**src/rtl/dmem_loader.sv**
```systemverilog
// dmem_loader: boot-time loader in front of the single-cycle CPU's data memory.
// After reset it stalls the CPU, assembles little-endian bytes into 32-bit
// words, writes them to memory words 0..LOAD_WORDS-1, then hands the memory
// port back to the CPU as a zero-latency combinational pass-through.
module dmem_loader #(
   parameter int LOAD_WORDS = 32,
   parameter int ADDR_W     = 5
) (
   input  logic              clk,
   input  logic              reset,
   input  logic              start,
   input  logic              bypass,
   input  logic              in_valid,
   input  logic [7:0]        in_byte,
   output logic              in_ready,
   input  logic [31:0]       cpu_addr,
   input  logic [31:0]       cpu_wdata,
   input  logic              cpu_memwrite,
   input  logic              cpu_memread,
   output logic [31:0]       mem_addr,
   output logic [31:0]       mem_wdata,
   output logic              mem_memwrite,
   output logic              mem_memread,
   output logic              cpu_hold,
   output logic              load_done,
   output logic [ADDR_W-1:0] word_count
);

   typedef enum logic [1:0] {
      S_IDLE     = 2'd0,
      S_ASSEMBLE = 2'd1,
      S_WRITE    = 2'd2,
      S_RUN      = 2'd3
   } state_t;

   // Pointer value of the final word of a load.
   localparam logic [ADDR_W-1:0] LAST_PTR = ADDR_W'(LOAD_WORDS - 1);

   state_t            state_q, state_d;
   logic [ADDR_W-1:0] word_ptr_q, word_ptr_d;
   logic [1:0]        byte_idx_q, byte_idx_d;
   logic [31:0]       word_buf_q, word_buf_d;
   logic              load_done_q, load_done_d;

   // State and datapath registers; reset discards any partial word.
   always_ff @(posedge clk) begin
      if (reset) begin
         state_q     <= S_IDLE;
         word_ptr_q  <= '0;
         byte_idx_q  <= '0;
         word_buf_q  <= '0;
         load_done_q <= 1'b0;
      end else begin
         state_q     <= state_d;
         word_ptr_q  <= word_ptr_d;
         byte_idx_q  <= byte_idx_d;
         word_buf_q  <= word_buf_d;
         load_done_q <= load_done_d;
      end
   end

   // Next-state logic: byte assembly, word pointer advance, completion pulse.
   always_comb begin
      state_d     = state_q;
      word_ptr_d  = word_ptr_q;
      byte_idx_d  = byte_idx_q;
      word_buf_d  = word_buf_q;
      load_done_d = 1'b0;
      case (state_q)
         S_IDLE: begin
            // start wins over bypass
            if (start) begin
               state_d    = S_ASSEMBLE;
               word_ptr_d = '0;
               byte_idx_d = '0;
            end else if (bypass) begin
               state_d = S_RUN;
            end
         end
         S_ASSEMBLE: begin
            // in_ready is 1 here, so in_valid alone marks an accepted byte
            if (in_valid) begin
               word_buf_d[8*byte_idx_q +: 8] = in_byte;
               byte_idx_d                    = byte_idx_q + 2'd1;
               if (byte_idx_q == 2'd3) begin
                  state_d = S_WRITE;
               end
            end
         end
         S_WRITE: begin
            if (word_ptr_q == LAST_PTR) begin
               word_ptr_d  = '0;
               state_d     = S_RUN;
               load_done_d = 1'b1;
            end else begin
               word_ptr_d = word_ptr_q + 1'b1;
               state_d    = S_ASSEMBLE;
            end
         end
         S_RUN: begin
            if (start) begin
               state_d    = S_ASSEMBLE;
               word_ptr_d = '0;
               byte_idx_d = '0;
            end
         end
         default: state_d = S_IDLE;
      endcase
   end

   // Output mux: loader drives memory from registers, RUN passes CPU straight through.
   always_comb begin
      cpu_hold     = 1'b1;
      in_ready     = 1'b0;
      mem_addr     = 32'(word_ptr_q);
      mem_wdata    = word_buf_q;
      mem_memwrite = 1'b0;
      mem_memread  = 1'b0;
      case (state_q)
         S_ASSEMBLE: in_ready = 1'b1;
         S_WRITE:    mem_memwrite = 1'b1;
         S_RUN: begin
            cpu_hold     = 1'b0;
            mem_addr     = cpu_addr;
            mem_wdata    = cpu_wdata;
            mem_memwrite = cpu_memwrite;
            mem_memread  = cpu_memread;
         end
         default: ;
      endcase
   end

   assign load_done  = load_done_q;
   assign word_count = word_ptr_q;

endmodule

```
**config.mk**
```make
export PLATFORM = ihp-sg13g2
export DESIGN_NAME = dmem_loader
export DESIGN_NICKNAME = d
export VERILOG_FILES = /design/src/rtl/dmem_loader.sv
export SDC_FILE = /design/constraint.sdc
export NUM_CORES = 1
export LEC_CHECK = 0
export ABC_AREA = 1
export BUFFER_PORTS_ARGS = -buffer_cell sg13g2_buf_2
export CORE_MARGIN = 25
export CORE_UTILIZATION = 42
export DETAILED_ROUTE_END_ITERATION = 8
export GPL_TIMING_DRIVEN = 1
export PLACE_DENSITY = 0.82
export SYNTH_ARGS = -nofsm -noshare
export SYNTH_HDL_FRONTEND = slang
export SYNTH_SLANG_ARGS = --single-unit
```
**constraint.sdc**
```tcl
create_clock -name clk -period 0.9 [get_ports clk]
set_input_delay 0.135 -clock clk [delete_from_list [all_inputs] [get_ports clk]]
set_output_delay 0.135 -clock clk [all_outputs]
set_load 0.05 [all_outputs]
```
[Word-level counts from Yosys, hierarchy flattened]
Cells that the tools add are included.
Storage, ports and cells
  flip-flop bits (word level): 42
  input bits: 79
  output and inout port bits: 74
  word-level logic and storage cells: 51
Operators by class
  add/sub/neg operators: 3
  eq/ne operators: 10
  shifts and indexed selects: 2
  mux-type cells: 21
  bitwise operators: 1
  reductions and logical operators: 9
Operator list (number)
  $mux 32: 2
  $neg 5->34: 1
  $shift 8x34->32 const A: 1
  $shiftx 8x34->32: 1
  $bwmux 32: 1
  $mux 2: 8
  $mux 5: 2
  $pmux 5 s2: 1
  $pmux 2 s4: 1
  $eq 2x2->1 const B: 3
  $ne 2x2->1 const B: 3
  $add 5x1->5 const B: 1
  $eq 5x5->1 const B: 1
  $mux 1: 4
  $pmux 2 s2: 1
  $reduce_and 2->1: 2
  $reduce_and 4->1: 1
  $reduce_bool 2->1: 2
  $reduce_or 2->1: 2
  $ne 3x3->1 const B: 1
  $reduce_and 3->1: 1
  $add 2x1->2 const B: 1
  $eq 2x1->1 const B: 1
  $logic_not 2->1: 1
  3 further kinds: 3

[Longest topological paths before layout]
Gate-level depths: netlist of run 1.
  depth after elaboration: 4
  mapped depth: 9
  mapped depth without buffers: 8

[Worst setup path before layout of run 1]
No wires, ideal clock.
  kind: register to output
  start: register state_q[1]
  end: output port mem_addr[22]
  data arrival time: 1.129 ns
  data required time: 0.765 ns
  setup slack: -0.364 ns
  stages on the path, launching flop included: 6
  buffers on the path: 3
  cells stage by stage: dfrbpq_1 > buf_8 > nand2_1 > buf_1 > buf_1 > nor2b_1
On the way
  cells in the longest elaborated chain, start to end: 2
RTL lines
  from (decl): RTL line 39  | state_t state_q, state_d;
  from (signal assigned): RTL line 54  | state_q <= state_d;
  $eq 2x2->1: RTL line 119  | case (state_q)
  $mux 32: RTL line 119
  to (decl): RTL line 20  | output logic [31:0] mem_addr,
No other way between the ends.

[Final worst setup path of run 1]
  start: register state_q[0]
  end: register word_buf_q[29]
On the way
  cells in the longest elaborated chain, start to end: 2
RTL lines
  $eq 2x1->1: RTL line 69  | case (state_q)
  $reduce_and 2->1 (no line)
  to (signal assigned): RTL line 57  | word_buf_q <= word_buf_d;
  to (decl): RTL line 42  | logic [31:0] word_buf_q, word_buf_d;
No other way between the ends.
A chain may end at the register's enable or synchronous reset.

==> summary.txt, run 1 <==
Cells and area
  – Share of layout cells above drive strength 1: 0.574
  – Most frequent cells in the layout: buf_2 (102), buf_8 (91), a21oi_2 (52), inv_1 (47), tiehi (42)
  – Commonest non-fill, non-tap cell in the layout: buf_2
  – Core Util, Final: 0.879
  – Fill count: 245
  – Diodes inserted: 0
  – P&R area growth vs syn: 98.0%
  – Post-Layout Cell Count: 608
  – Final net count: 683
  – Design Area, Final: 0.00887 mm^2

Critical path
  – Critical Path, Cell by Cell: buf_2 > inv_4 > nor2_2 > buf_2 > nand2_2 > inv_4 > nand2b_2 > buf_8 > o21ai_1 > a21oi_1
  – CP Launch Type: flop
  – Kind of critical path: flop to flop
  – WP data required: 990 ps
  – CP peak stage delay: 200 ps
  – Worst R2R Setup Slack: -330 ps
  – Critical-path maximum fanout: 7
  – Setup crit end kind: flop
  – Critical path's slowest cell: dfrbpq_2
  – CP arrival: 1320 ps

Min path
  – Type of the tightest min-delay check: input port to flop

Timing
  – WHS: 62.2 ps
  – RSZ-0062 raised after global routing: yes
  – Fin crit share: 1.36
  – Final Hold Fails: 0
  – Crit path time final: 1230 ps
  – Final TNS setup: -20,190 ps
  – Setup slack after layout: -327 ps
  – Least-Margin Pin Slew: 161 ps
  – Fmax: 0.815 GHz
  – Fin. max-slew vios: 0
  – Clk_skew: 8.24 ps
  – Max_slew headroom: 0.936
  – Pins over their fanout limit: 0
  – Setup Viol. Count Final: 109

Global route
  – Initial antenna violation count: 0
  – GRT overflow: 0
  – Vias in the first global route: 3,210
  – GRT Total Usage: 0.102
  – Largest net degree at the start of global routing: 9
  – Global-route wire length before repair: 26,100 um

Clock network
  – Longest Clk Path Bufs: 2
  – Worst-skew pair later-pin latency: 230 ps
  – Clock transition at path regs: 50 ps
  – H-tree Lvls: 3
  – CTS root buffer: buf_4
  – CTS tree: built
  – CTS sink cnt: 42
  – TritonCTS buffer count: 9

Place
  – Post-Place Cells: 576
  – PortBufs: 152
  – GPL Wtd Cong: 0.634
  – DP Area: 0.00704 mm^2
  – Pre-CTS WS: -69.3 ps
  – Post-DP HPWL: 12,200 um

Route
  – Drt wl/cell: 34.7 um
  – Vias/cell: 6.00
  – Via count: 3,649
  – Post-route ant nets: 0
  – Total routed wirelength: 21,100 um
  – First-pass DRT Iterations: 5
  – Initial DRC count: 426
  – Post-route DRC: 0

Run
  – Max_cap viols: 0

Die
  – Die span in x: 153 um
  – Core ar.: 0.0101 mm^2
  – Starting Density: 0.444
  – # IOs: 153
  – Die height: 153 um
  – Die area: 0.0235 mm^2
  – TAP cells: 0
  – Site row count: 26

Logic synthesis
  – Distinct cells, synth: 23
  – Mapped Avg Cell Area: 13.5 um^2
  – Yosys warnings: 1
  – Largest family of logic cells by synthesized area: compound AO/OA/AOI/OAI gates
  – Post-synthesis xor/xnor area fraction: 0
  – Mapped Area: 0.00448 mm^2
  – Simple-gate share of the synthesized area: 0.212
  – Post-synthesis mux area share: 0.00405
  – Yosys reg bits: 42
  – Register area share after synthesis: 0.459
  – Post-synthesis compound-gate area fraction: 0.217
  – Post-Synthesis Cells: 332

Power and ir drop
  – Cell Pwr Density: 620 mW/mm^2
  – Combinational power share: 0.360
  – Sequential power share: 0.483
  – Sw Ratio: 0.280
  – P_sw: 1.54 mW
  – Clk pwr share: 0.157
  – Power, Total: 5.50 mW
  – Worst vdd ir: 5.30 mV
  – Pint: 3.96 mW
  – LEAKAGE: 209 nW

Run status
  – Failing checks: setup timing
  – Status: finished, violations left
==> critical path, delay by kind of cell (launching register included) <==
family / cells / cell delay [ps]
AOI/OAI and AO/OA: 2 / 250
DFF: 1 / 200
buffers and inverters: 5 / 390
and+or+nand+nor: 3 / 250
==> registers in the layout, indices dropped and copies added (netlist names) <==
| signal | cells |
|---|---|
| state_q | 2 |
| byte_idx_q | 2 |
| load_done | 1 |
| word_buf_q | 32 |
| word_count | 5 |
==> power groups by stage <==
stage,combinational (mW),clock (mW),sequential (mW)
2_1_floorplan,0.862,0,2.69
3_3_place_gp,1.30,0,2.68
3_5_place_dp,1.33,0,2.68
4_1_cts,1.80,0.845,2.65
5_1_grt,2.07,0.944,2.65
6_report,1.98,0.865,2.65
==> cells by family (layout without fill, tap and decap cells) <==
logic type | after synthesis | count (layout)
muxes | 1 | 1
AOI/OAI and AO/OA | 107 | 107
other | 1 | 42
DFF | 42 | 42
buffers and inverters | 65 | 300
and+or+nand+nor | 116 | 116
==> synth_stat cells <==
master / number / area share
buf_2: 2 / 0.0041
nor2_1: 48 / 0.078
nand2_2: 1 / 0.0024
a21oi_1: 74 / 0.15
nor2b_1: 31 / 0.063
and2_1: 1 / 0.0020
nor2_2: 1 / 0.0024
buf_1: 14 / 0.023
o21ai_1: 33 / 0.067
nand2b_2: 2 / 0.0065
mux2_1: 1 / 0.0041
nand2_1: 20 / 0.032
tiehi: 1 / 0.0016
inv_1: 41 / 0.050
buf_4: 3 / 0.0097
nand4_1: 2 / 0.0049
dfrbpq_1: 42 / 0.46
and3_1: 1 / 0.0028
nand3_1: 5 / 0.010
nor3_1: 4 / 0.0081
inv_2: 1 / 0.0016
inv_4: 1 / 0.0024
buf_8: 3 / 0.016
==> timing repair <==
item | CTS | global route
endpoints found under the hold margin | 0 | 0
gates cloned | 0 | 0
setup buffers | 10 | 12
hold buffers | 0 | 0
endpoints found under the setup margin | 104 | 110
pin swaps | 11 | 11
gates resized for setup | 193 | 40
==> final timing paths <==
check,startpoint,to,cells after the start
worst max-delay path,state_q[0],word_buf_q[29],10
worst min-delay path,reset,state_q[1],2
worst max register to register,state_q[0],word_buf_q[29],10
worst min register to register,word_buf_q[28],word_buf_q[28],2
==> area by class of cell <==
type / instances / area, um^2 / share of cell area
clock buffer: 9 / 131 / 0.0147
clock inverter: 6 / 32.7 / 0.00368
inverter: 43 / 245 / 0.0276
multi-input combinational: 224 / 2490 / 0.281
sequential: 42 / 2060 / 0.232
tie: 42 / 305 / 0.0344
timing repair buffer: 242 / 3610 / 0.406
==> metal layers <==
metal | up-vias | global-route usage | wire length (um)
Metal5 | - | 0 | 0
Metal4 | 0 | 0.00518 | 2000
Metal3 | 254 | 0.130 | 7570
Metal2 | 1785 | 0.292 | 11500
Metal1 | 1610 | - | -
Note: power is estimated with default switching activity, not from simulation.
==> run 2: changes to the inputs <==
--- a/config.mk
+++ b/config.mk
@@ -6,12 +6,12 @@
 export NUM_CORES = 1
 export LEC_CHECK = 0
 export ABC_AREA = 1
-export BUFFER_PORTS_ARGS = -buffer_cell sg13g2_buf_2
 export CORE_MARGIN = 25
-export CORE_UTILIZATION = 42
+export CORE_UTILIZATION = 50
 export DETAILED_ROUTE_END_ITERATION = 8
+export DONT_BUFFER_PORTS = 1
 export GPL_TIMING_DRIVEN = 1
-export PLACE_DENSITY = 0.82
+export PLACE_DENSITY = 0.74
 export SYNTH_ARGS = -nofsm -noshare
 export SYNTH_HDL_FRONTEND = slang
 export SYNTH_SLANG_ARGS = --single-unit
==> run 2 against run 1 <==
Effect of this change: the flow still finishes with violations (setup timing); sequential cell count did not move; cell count fell by 13%; global-route usage rose by 2.7 points; non-clock buffer count fell by 82; critical path type unchanged.
==> summary.txt, run 2 (same netlist as run 1, synthesis figures left out) <==
Run status
  – Status: finished, violations left
  – Failing checks: setup timing

Place
  – Post-DP HPWL: 12,600 um
  – GPL Wtd Cong: 0.636
  – PortBufs: 0
  – Pre-CTS WS: -137 ps

Clock network
  – CTS tree: built
  – TritonCTS buffer count: 9
  – Worst-skew pair later-pin latency: 250 ps
  – Longest Clk Path Bufs: 2
  – CTS root buffer: buf_4
  – CTS sink cnt: 42
  – Clock transition at path regs: 60 ps
  – H-tree Lvls: 3

Route
  – First-pass DRT Iterations: 5
  – Vias/cell: 6.97
  – Initial DRC count: 482
  – Drt wl/cell: 44.4 um
  – Via count: 3,667
  – Total routed wirelength: 23,300 um
  – Post-route DRC: 0
  – Post-route ant nets: 0

Timing
  – Setup slack after layout: -379 ps
  – Clk_skew: 8.89 ps
  – Setup Viol. Count Final: 110
  – Max_slew headroom: 0.898
  – Crit path time final: 1280 ps
  – Pins over their fanout limit: 0
  – RSZ-0062 raised after global routing: yes
  – Final Hold Fails: 0
  – Fmax: 0.782 GHz
  – Fin crit share: 1.42
  – Least-Margin Pin Slew: 256 ps
  – Fin. max-slew vios: 0

Min path
  – WHS Endpoint: word_buf_q[3]
  – Type of the tightest min-delay check: input port to flop
  – Hold Path Stages: 2
  – Hold Crit Start: in_byte[3]

Power and ir drop
  – P_sw: 1.60 mW
  – Sequential power share: 0.483
  – LEAKAGE: 152 nW
  – Pint: 3.90 mW
  – Cell Pwr Density: 666 mW/mm^2
  – Worst vdd ir: 7.73 mV
  – Clk pwr share: 0.167
  – Combinational power share: 0.349
  – Sw Ratio: 0.291

Critical path
  – CP arrival: 1390 ps
  – Reg2reg path depth: 7
  – CP Launch Type: flop
  – WP data required: 1020 ps
  – Critical-path maximum fanout: 5
  – Setup crit end kind: flop
  – Critical R2R Launch: state_q[1]
  – Kind of critical path: flop to flop
  – Reg-to-reg endpoint: word_buf_q[11]
  – Worst R2R Setup Slack: -380 ps

Cells and area
  – Diodes inserted: 0
  – Share of layout cells above drive strength 1: 0.483
  – Top reg by flops: word_buf_q
  – Final net count: 601
  – Commonest non-fill, non-tap cell in the layout: buf_8
  – Most frequent cells in the layout: buf_8 (80), a21oi_2 (51), inv_1 (47), buf_1 (45), tiehi (42)
  – P&R area growth vs syn: 84.5%
  – Core Util, Final: 0.969
  – Max reg flops: 32

Die
  – Starting Density: 0.525
  – Site row count: 24
  – Die span in x: 145 um
  – Die area: 0.0209 mm^2
  – TAP cells: 0
  – Die height: 145 um
  – # IOs: 153
  – Core ar.: 0.00853 mm^2

Run
  – Max_cap viols: 0

Global route
  – GRT busiest layer: Metal2
  – Largest net degree at the start of global routing: 9
  – Metal4 GRT Util: 0.0158
  – GR Metal2 Demand/Resource: 0.378
  – GRT Metal3 Usage: 0.150
  – GRT overflow: 0
  – Initial antenna violation count: 0
  – GRT Total Usage: 0.129
  – Vias in the first global route: 3,183
  – Global-route wire length before repair: 28,700 um
-- run 2: cell count changes in the layout (fill, tap and decap cells not counted), moves of 3 or more --
cell / change
buf_2: -88
buf_1: +12
buf_8: -11
buf_16: +10
buf_4: -6
nor2_1: -5
nor2_2: +5
nor3_1: +3
nor3_2: -3
-- run 2: stage by stage --
| step | power (mW) | std cells | instance area (um^2) | hold WS [ps] | TNS (ps) |
|---|---|---|---|---|---|
| floorplan | 3.55 | 373 | 5250 | 188 | -5970 |
| global placement | 4.18 | 485 | 7210 | 195 | -1100 |
| detailed placement | 4.23 | 485 | 7210 | 197 | -4320 |
| CTS | 5.25 | 521 | 8160 | 40.7 | -17700 |
| global route | 5.62 | 526 | 8270 | 12.7 | -35550 |
| finish | 5.51 | 526 | 8270 | 33.1 | -29710 |
-- run 2: worst max-delay path by stage --
| stage | from | slack, ps | to | depth (start not counted) |
|---|---|---|---|---|
| global route | state_q[1] | -440 | word_buf_q[4] | 8 |
| global placement | state_q[0] | -90 | cpu_hold | 5 |
| CTS | state_q[1] | -240 | mem_wdata[1] | 7 |
| floorplan | state_q[1] | -210 | word_buf_q[31] | 9 |
| finish | state_q[1] | -380 | word_buf_q[11] | 7 |
| detailed placement | state_q[1] | -140 | cpu_hold | 5 |
-- run 2: metal layers --
metal | routed length, um | vias to the layer above
Metal5 | 49 | -
Metal4 | 3750 | 15
Metal3 | 7770 | 410
Metal2 | 11800 | 1798
Metal1 | - | 1444
-- run 2: layout make-up --
type                       count  area [um^2]
fill                         106          269
clock buffer                   9          131
timing repair buffer         160         3020
tie                           42          305
inverter                      43          241
multi-input combinational    224         2480
clock inverter                 6         32.7
sequential                    42         2060
-- run 2: power by group through the flow --
stage | sequential, mW | combinational (mW) | clock [mW]
6_report | 2.66 | 1.92 | 0.922
2_1_floorplan | 2.69 | 0.862 | 0
3_5_place_dp | 2.68 | 1.54 | 0
4_1_cts | 2.65 | 1.76 | 0.840
5_1_grt | 2.66 | 1.99 | 0.974
3_3_place_gp | 2.68 | 1.50 | 0
-- run 2: worst max-delay path, stage by stage (launching register included) --
cell and delay (ps):
dfrbpq_2 210, buf_1 140, nor2_2 170, nand4_1 150, buf_4 130, buf_1 100
o21ai_1 180, a21oi_2 80
-- run 2: timing repair --
item	CTS	global route
pin swaps	14	6
gates resized for setup	90	13
setup buffers	20	6
setup endpoints to repair	108	111
endpoints found under the hold margin	3	0
hold buffers	1	0
cloned	0	0
==> run 3: changes to the inputs <==
==> constraint.sdc (replaced) <==
create_clock -name clk -period 1.05 [get_ports clk]
set_input_delay 0.1575 -clock clk [delete_from_list [all_inputs] [get_ports clk]]
set_output_delay 0.1575 -clock clk [all_outputs]
set_load 0.05 [all_outputs]
==> run 3 against run 2 <==
Effect of this change: the run still ends with setup timing unresolved; clock-buffer cell count unchanged; wire length is 33% lower; sequential power fell by 14%; worst setup slack improved by 210 ps; first-iteration DRC count down 37%.
==> summary.txt, run 3 (same netlist as run 1, synthesis figures left out) <==
Place
  – PortBufs: 0
  – Post-Place Cells: 464
  – Post-DP HPWL: 11,600 um
  – DP Area: 0.00665 mm^2
  – GPL Wtd Cong: 0.529

Route
  – Initial DRC count: 303
  – Post-route DRC: 0
  – Total routed wirelength: 15,700 um
  – Drt wl/cell: 31.8 um
  – Vias/cell: 5.87
  – Routed wl Metal4: 1060 um
  – Via count: 2,905
  – Post-route Metal2 wirelength: 9560 um
  – First-pass DRT Iterations: 4
  – Metal3 WL: 5110 um
  – Post-route ant nets: 0

Critical path
  – Kind of critical path: flop to output port
  – CP Launch Type: flop
  – Setup crit end kind: output port
  – CP arrival: 1060 ps
  – Reg-to-reg endpoint: word_buf_q[14]
  – Worst R2R Setup Slack: -130 ps
  – Crit path from: state_q[1]
  – Critical Path Sink: mem_addr[0]
  – Reg2reg path depth: 8
  – Critical-path maximum fanout: 8
  – Critical R2R Launch: state_q[0]
  – WP data required: 890 ps

Cells and area
  – Diodes inserted: 0
  – Top reg by flops: word_buf_q
  – Max reg flops: 32
  – Most frequent cells in the layout: buf_8 (80), inv_1 (47), a21oi_2 (43), tiehi (42), dfrbpq_1 (40)
  – Share of layout cells above drive strength 1: 0.461
  – P&R area growth vs syn: 70.7%
  – Final net count: 570
  – Commonest non-fill, non-tap cell in the layout: buf_8
  – Design Area, Final: 0.00765 mm^2
  – Post-Layout Cell Count: 495

Timing
  – Fmax: 0.822 GHz
  – Least-Margin Pin Slew: 278 ps
  – Setup Viol. Count Final: 103
  – Pins over their fanout limit: 0
  – Fin. max-slew vios: 0
  – Max_slew headroom: 0.889
  – RSZ-0062 raised after global routing: yes
  – Final Hold Fails: 0
  – Fin crit share: 1.16
  – Setup slack after layout: -166 ps
  – Clk_skew: 6.58 ps
  – Crit path time final: 1220 ps

Die
  – Site row count: 24
  – Die height: 145 um
  – Starting Density: 0.525
  – Die area: 0.0209 mm^2
  – Die span in x: 145 um
  – # IOs: 153
  – TAP cells: 0
  – Core ar.: 0.00853 mm^2

Global route
  – GRT overflow: 0
  – Largest net degree at the start of global routing: 9
  – Global-route wire length before repair: 21,400 um
  – Vias in the first global route: 2,692
  – GRT Total Usage: 0.0929
  – Initial antenna violation count: 0

Clock network
  – Longest Clk Path Bufs: 2
  – CTS sink cnt: 42
  – CTS root buffer: buf_4
  – CTS tree: built
  – H-tree Lvls: 3
  – TritonCTS buffer count: 9
  – Clock transition at path regs: 40 ps
  – Worst-skew pair later-pin latency: 230 ps

Power and ir drop
  – Cell Pwr Density: 578 mW/mm^2
  – LEAKAGE: 160 nW
  – Worst vdd ir: 6.42 mV

Min path
  – Type of the tightest min-delay check: input port to flop

Run status
  – Failing checks: setup timing
  – Status: finished, violations left

Run
  – Max_cap viols: 0
## run 3: timing repair
item / CTS / global route
endpoints found under the setup margin: 68 / 106
resized for setup: 96 / 36
setup buffers: 2 / 15
hold buffers: 1 / 0
endpoints found under the hold margin: 3 / 0
pin swaps: 4 / 7
cloned: 0 / 0
## run 3: area by class of cell
type	count	area [um^2]
inverters	43	241
clock inverters	6	32.7
clock buffers	9	131
multi-input cells	224	2410
repair buffers	129	2470
fillers	231	887
flip-flops and latches	42	2060
tie cells	42	305
## run 3: worst min path at each step
stage	start	end	slack (ps)	depth (start not counted)
2_1_floorplan	reset	state_q[1]	210	1
3_3_place_gp	reset	state_q[1]	220	1
3_5_place_dp	reset	load_done	220	1
4_1_cts	in_byte[7]	word_buf_q[15]	50	2
5_1_grt	in_byte[7]	word_buf_q[15]	40	2
6_report	in_byte[7]	word_buf_q[15]	70	2
## run 3: critical path: stages, from the launching register on
cell and delay [ps]:
dfrbpq_2 210, nand2_2 100, buf_8 110, buf_2 130, nor2_1 120, a21oi_2 60
buf_8 100
## run 3: through the flow
stage	power [mW]	util	hold slack (ps)	worst slack [ps]	TNS, ps
after floorplan	2.97	-	210	-112	-4540
after global placement	3.47	0.779	221	65.6	0
after detailed placement	3.50	0.779	222	9.96	0
after CTS	4.31	0.858	54.7	-80.5	-3270
after global routing	4.57	0.896	40.8	-255	-15640
final	4.42	0.896	69.8	-166	-7950
## run 3: routing by layer
metal / part of all wire / global-route usage
Metal5: 0.00083 / 0
Metal3: 0.32 / 0.109
Metal2: 0.61 / 0.281
Metal4: 0.067 / 0.00300
## run 3: power by group
part	total [mW]	switching, mW	internal [mW]
registers	2.28	0.0221	2.25
clock network	0.713	0.381	0.332
logic	1.43	0.763	0.665
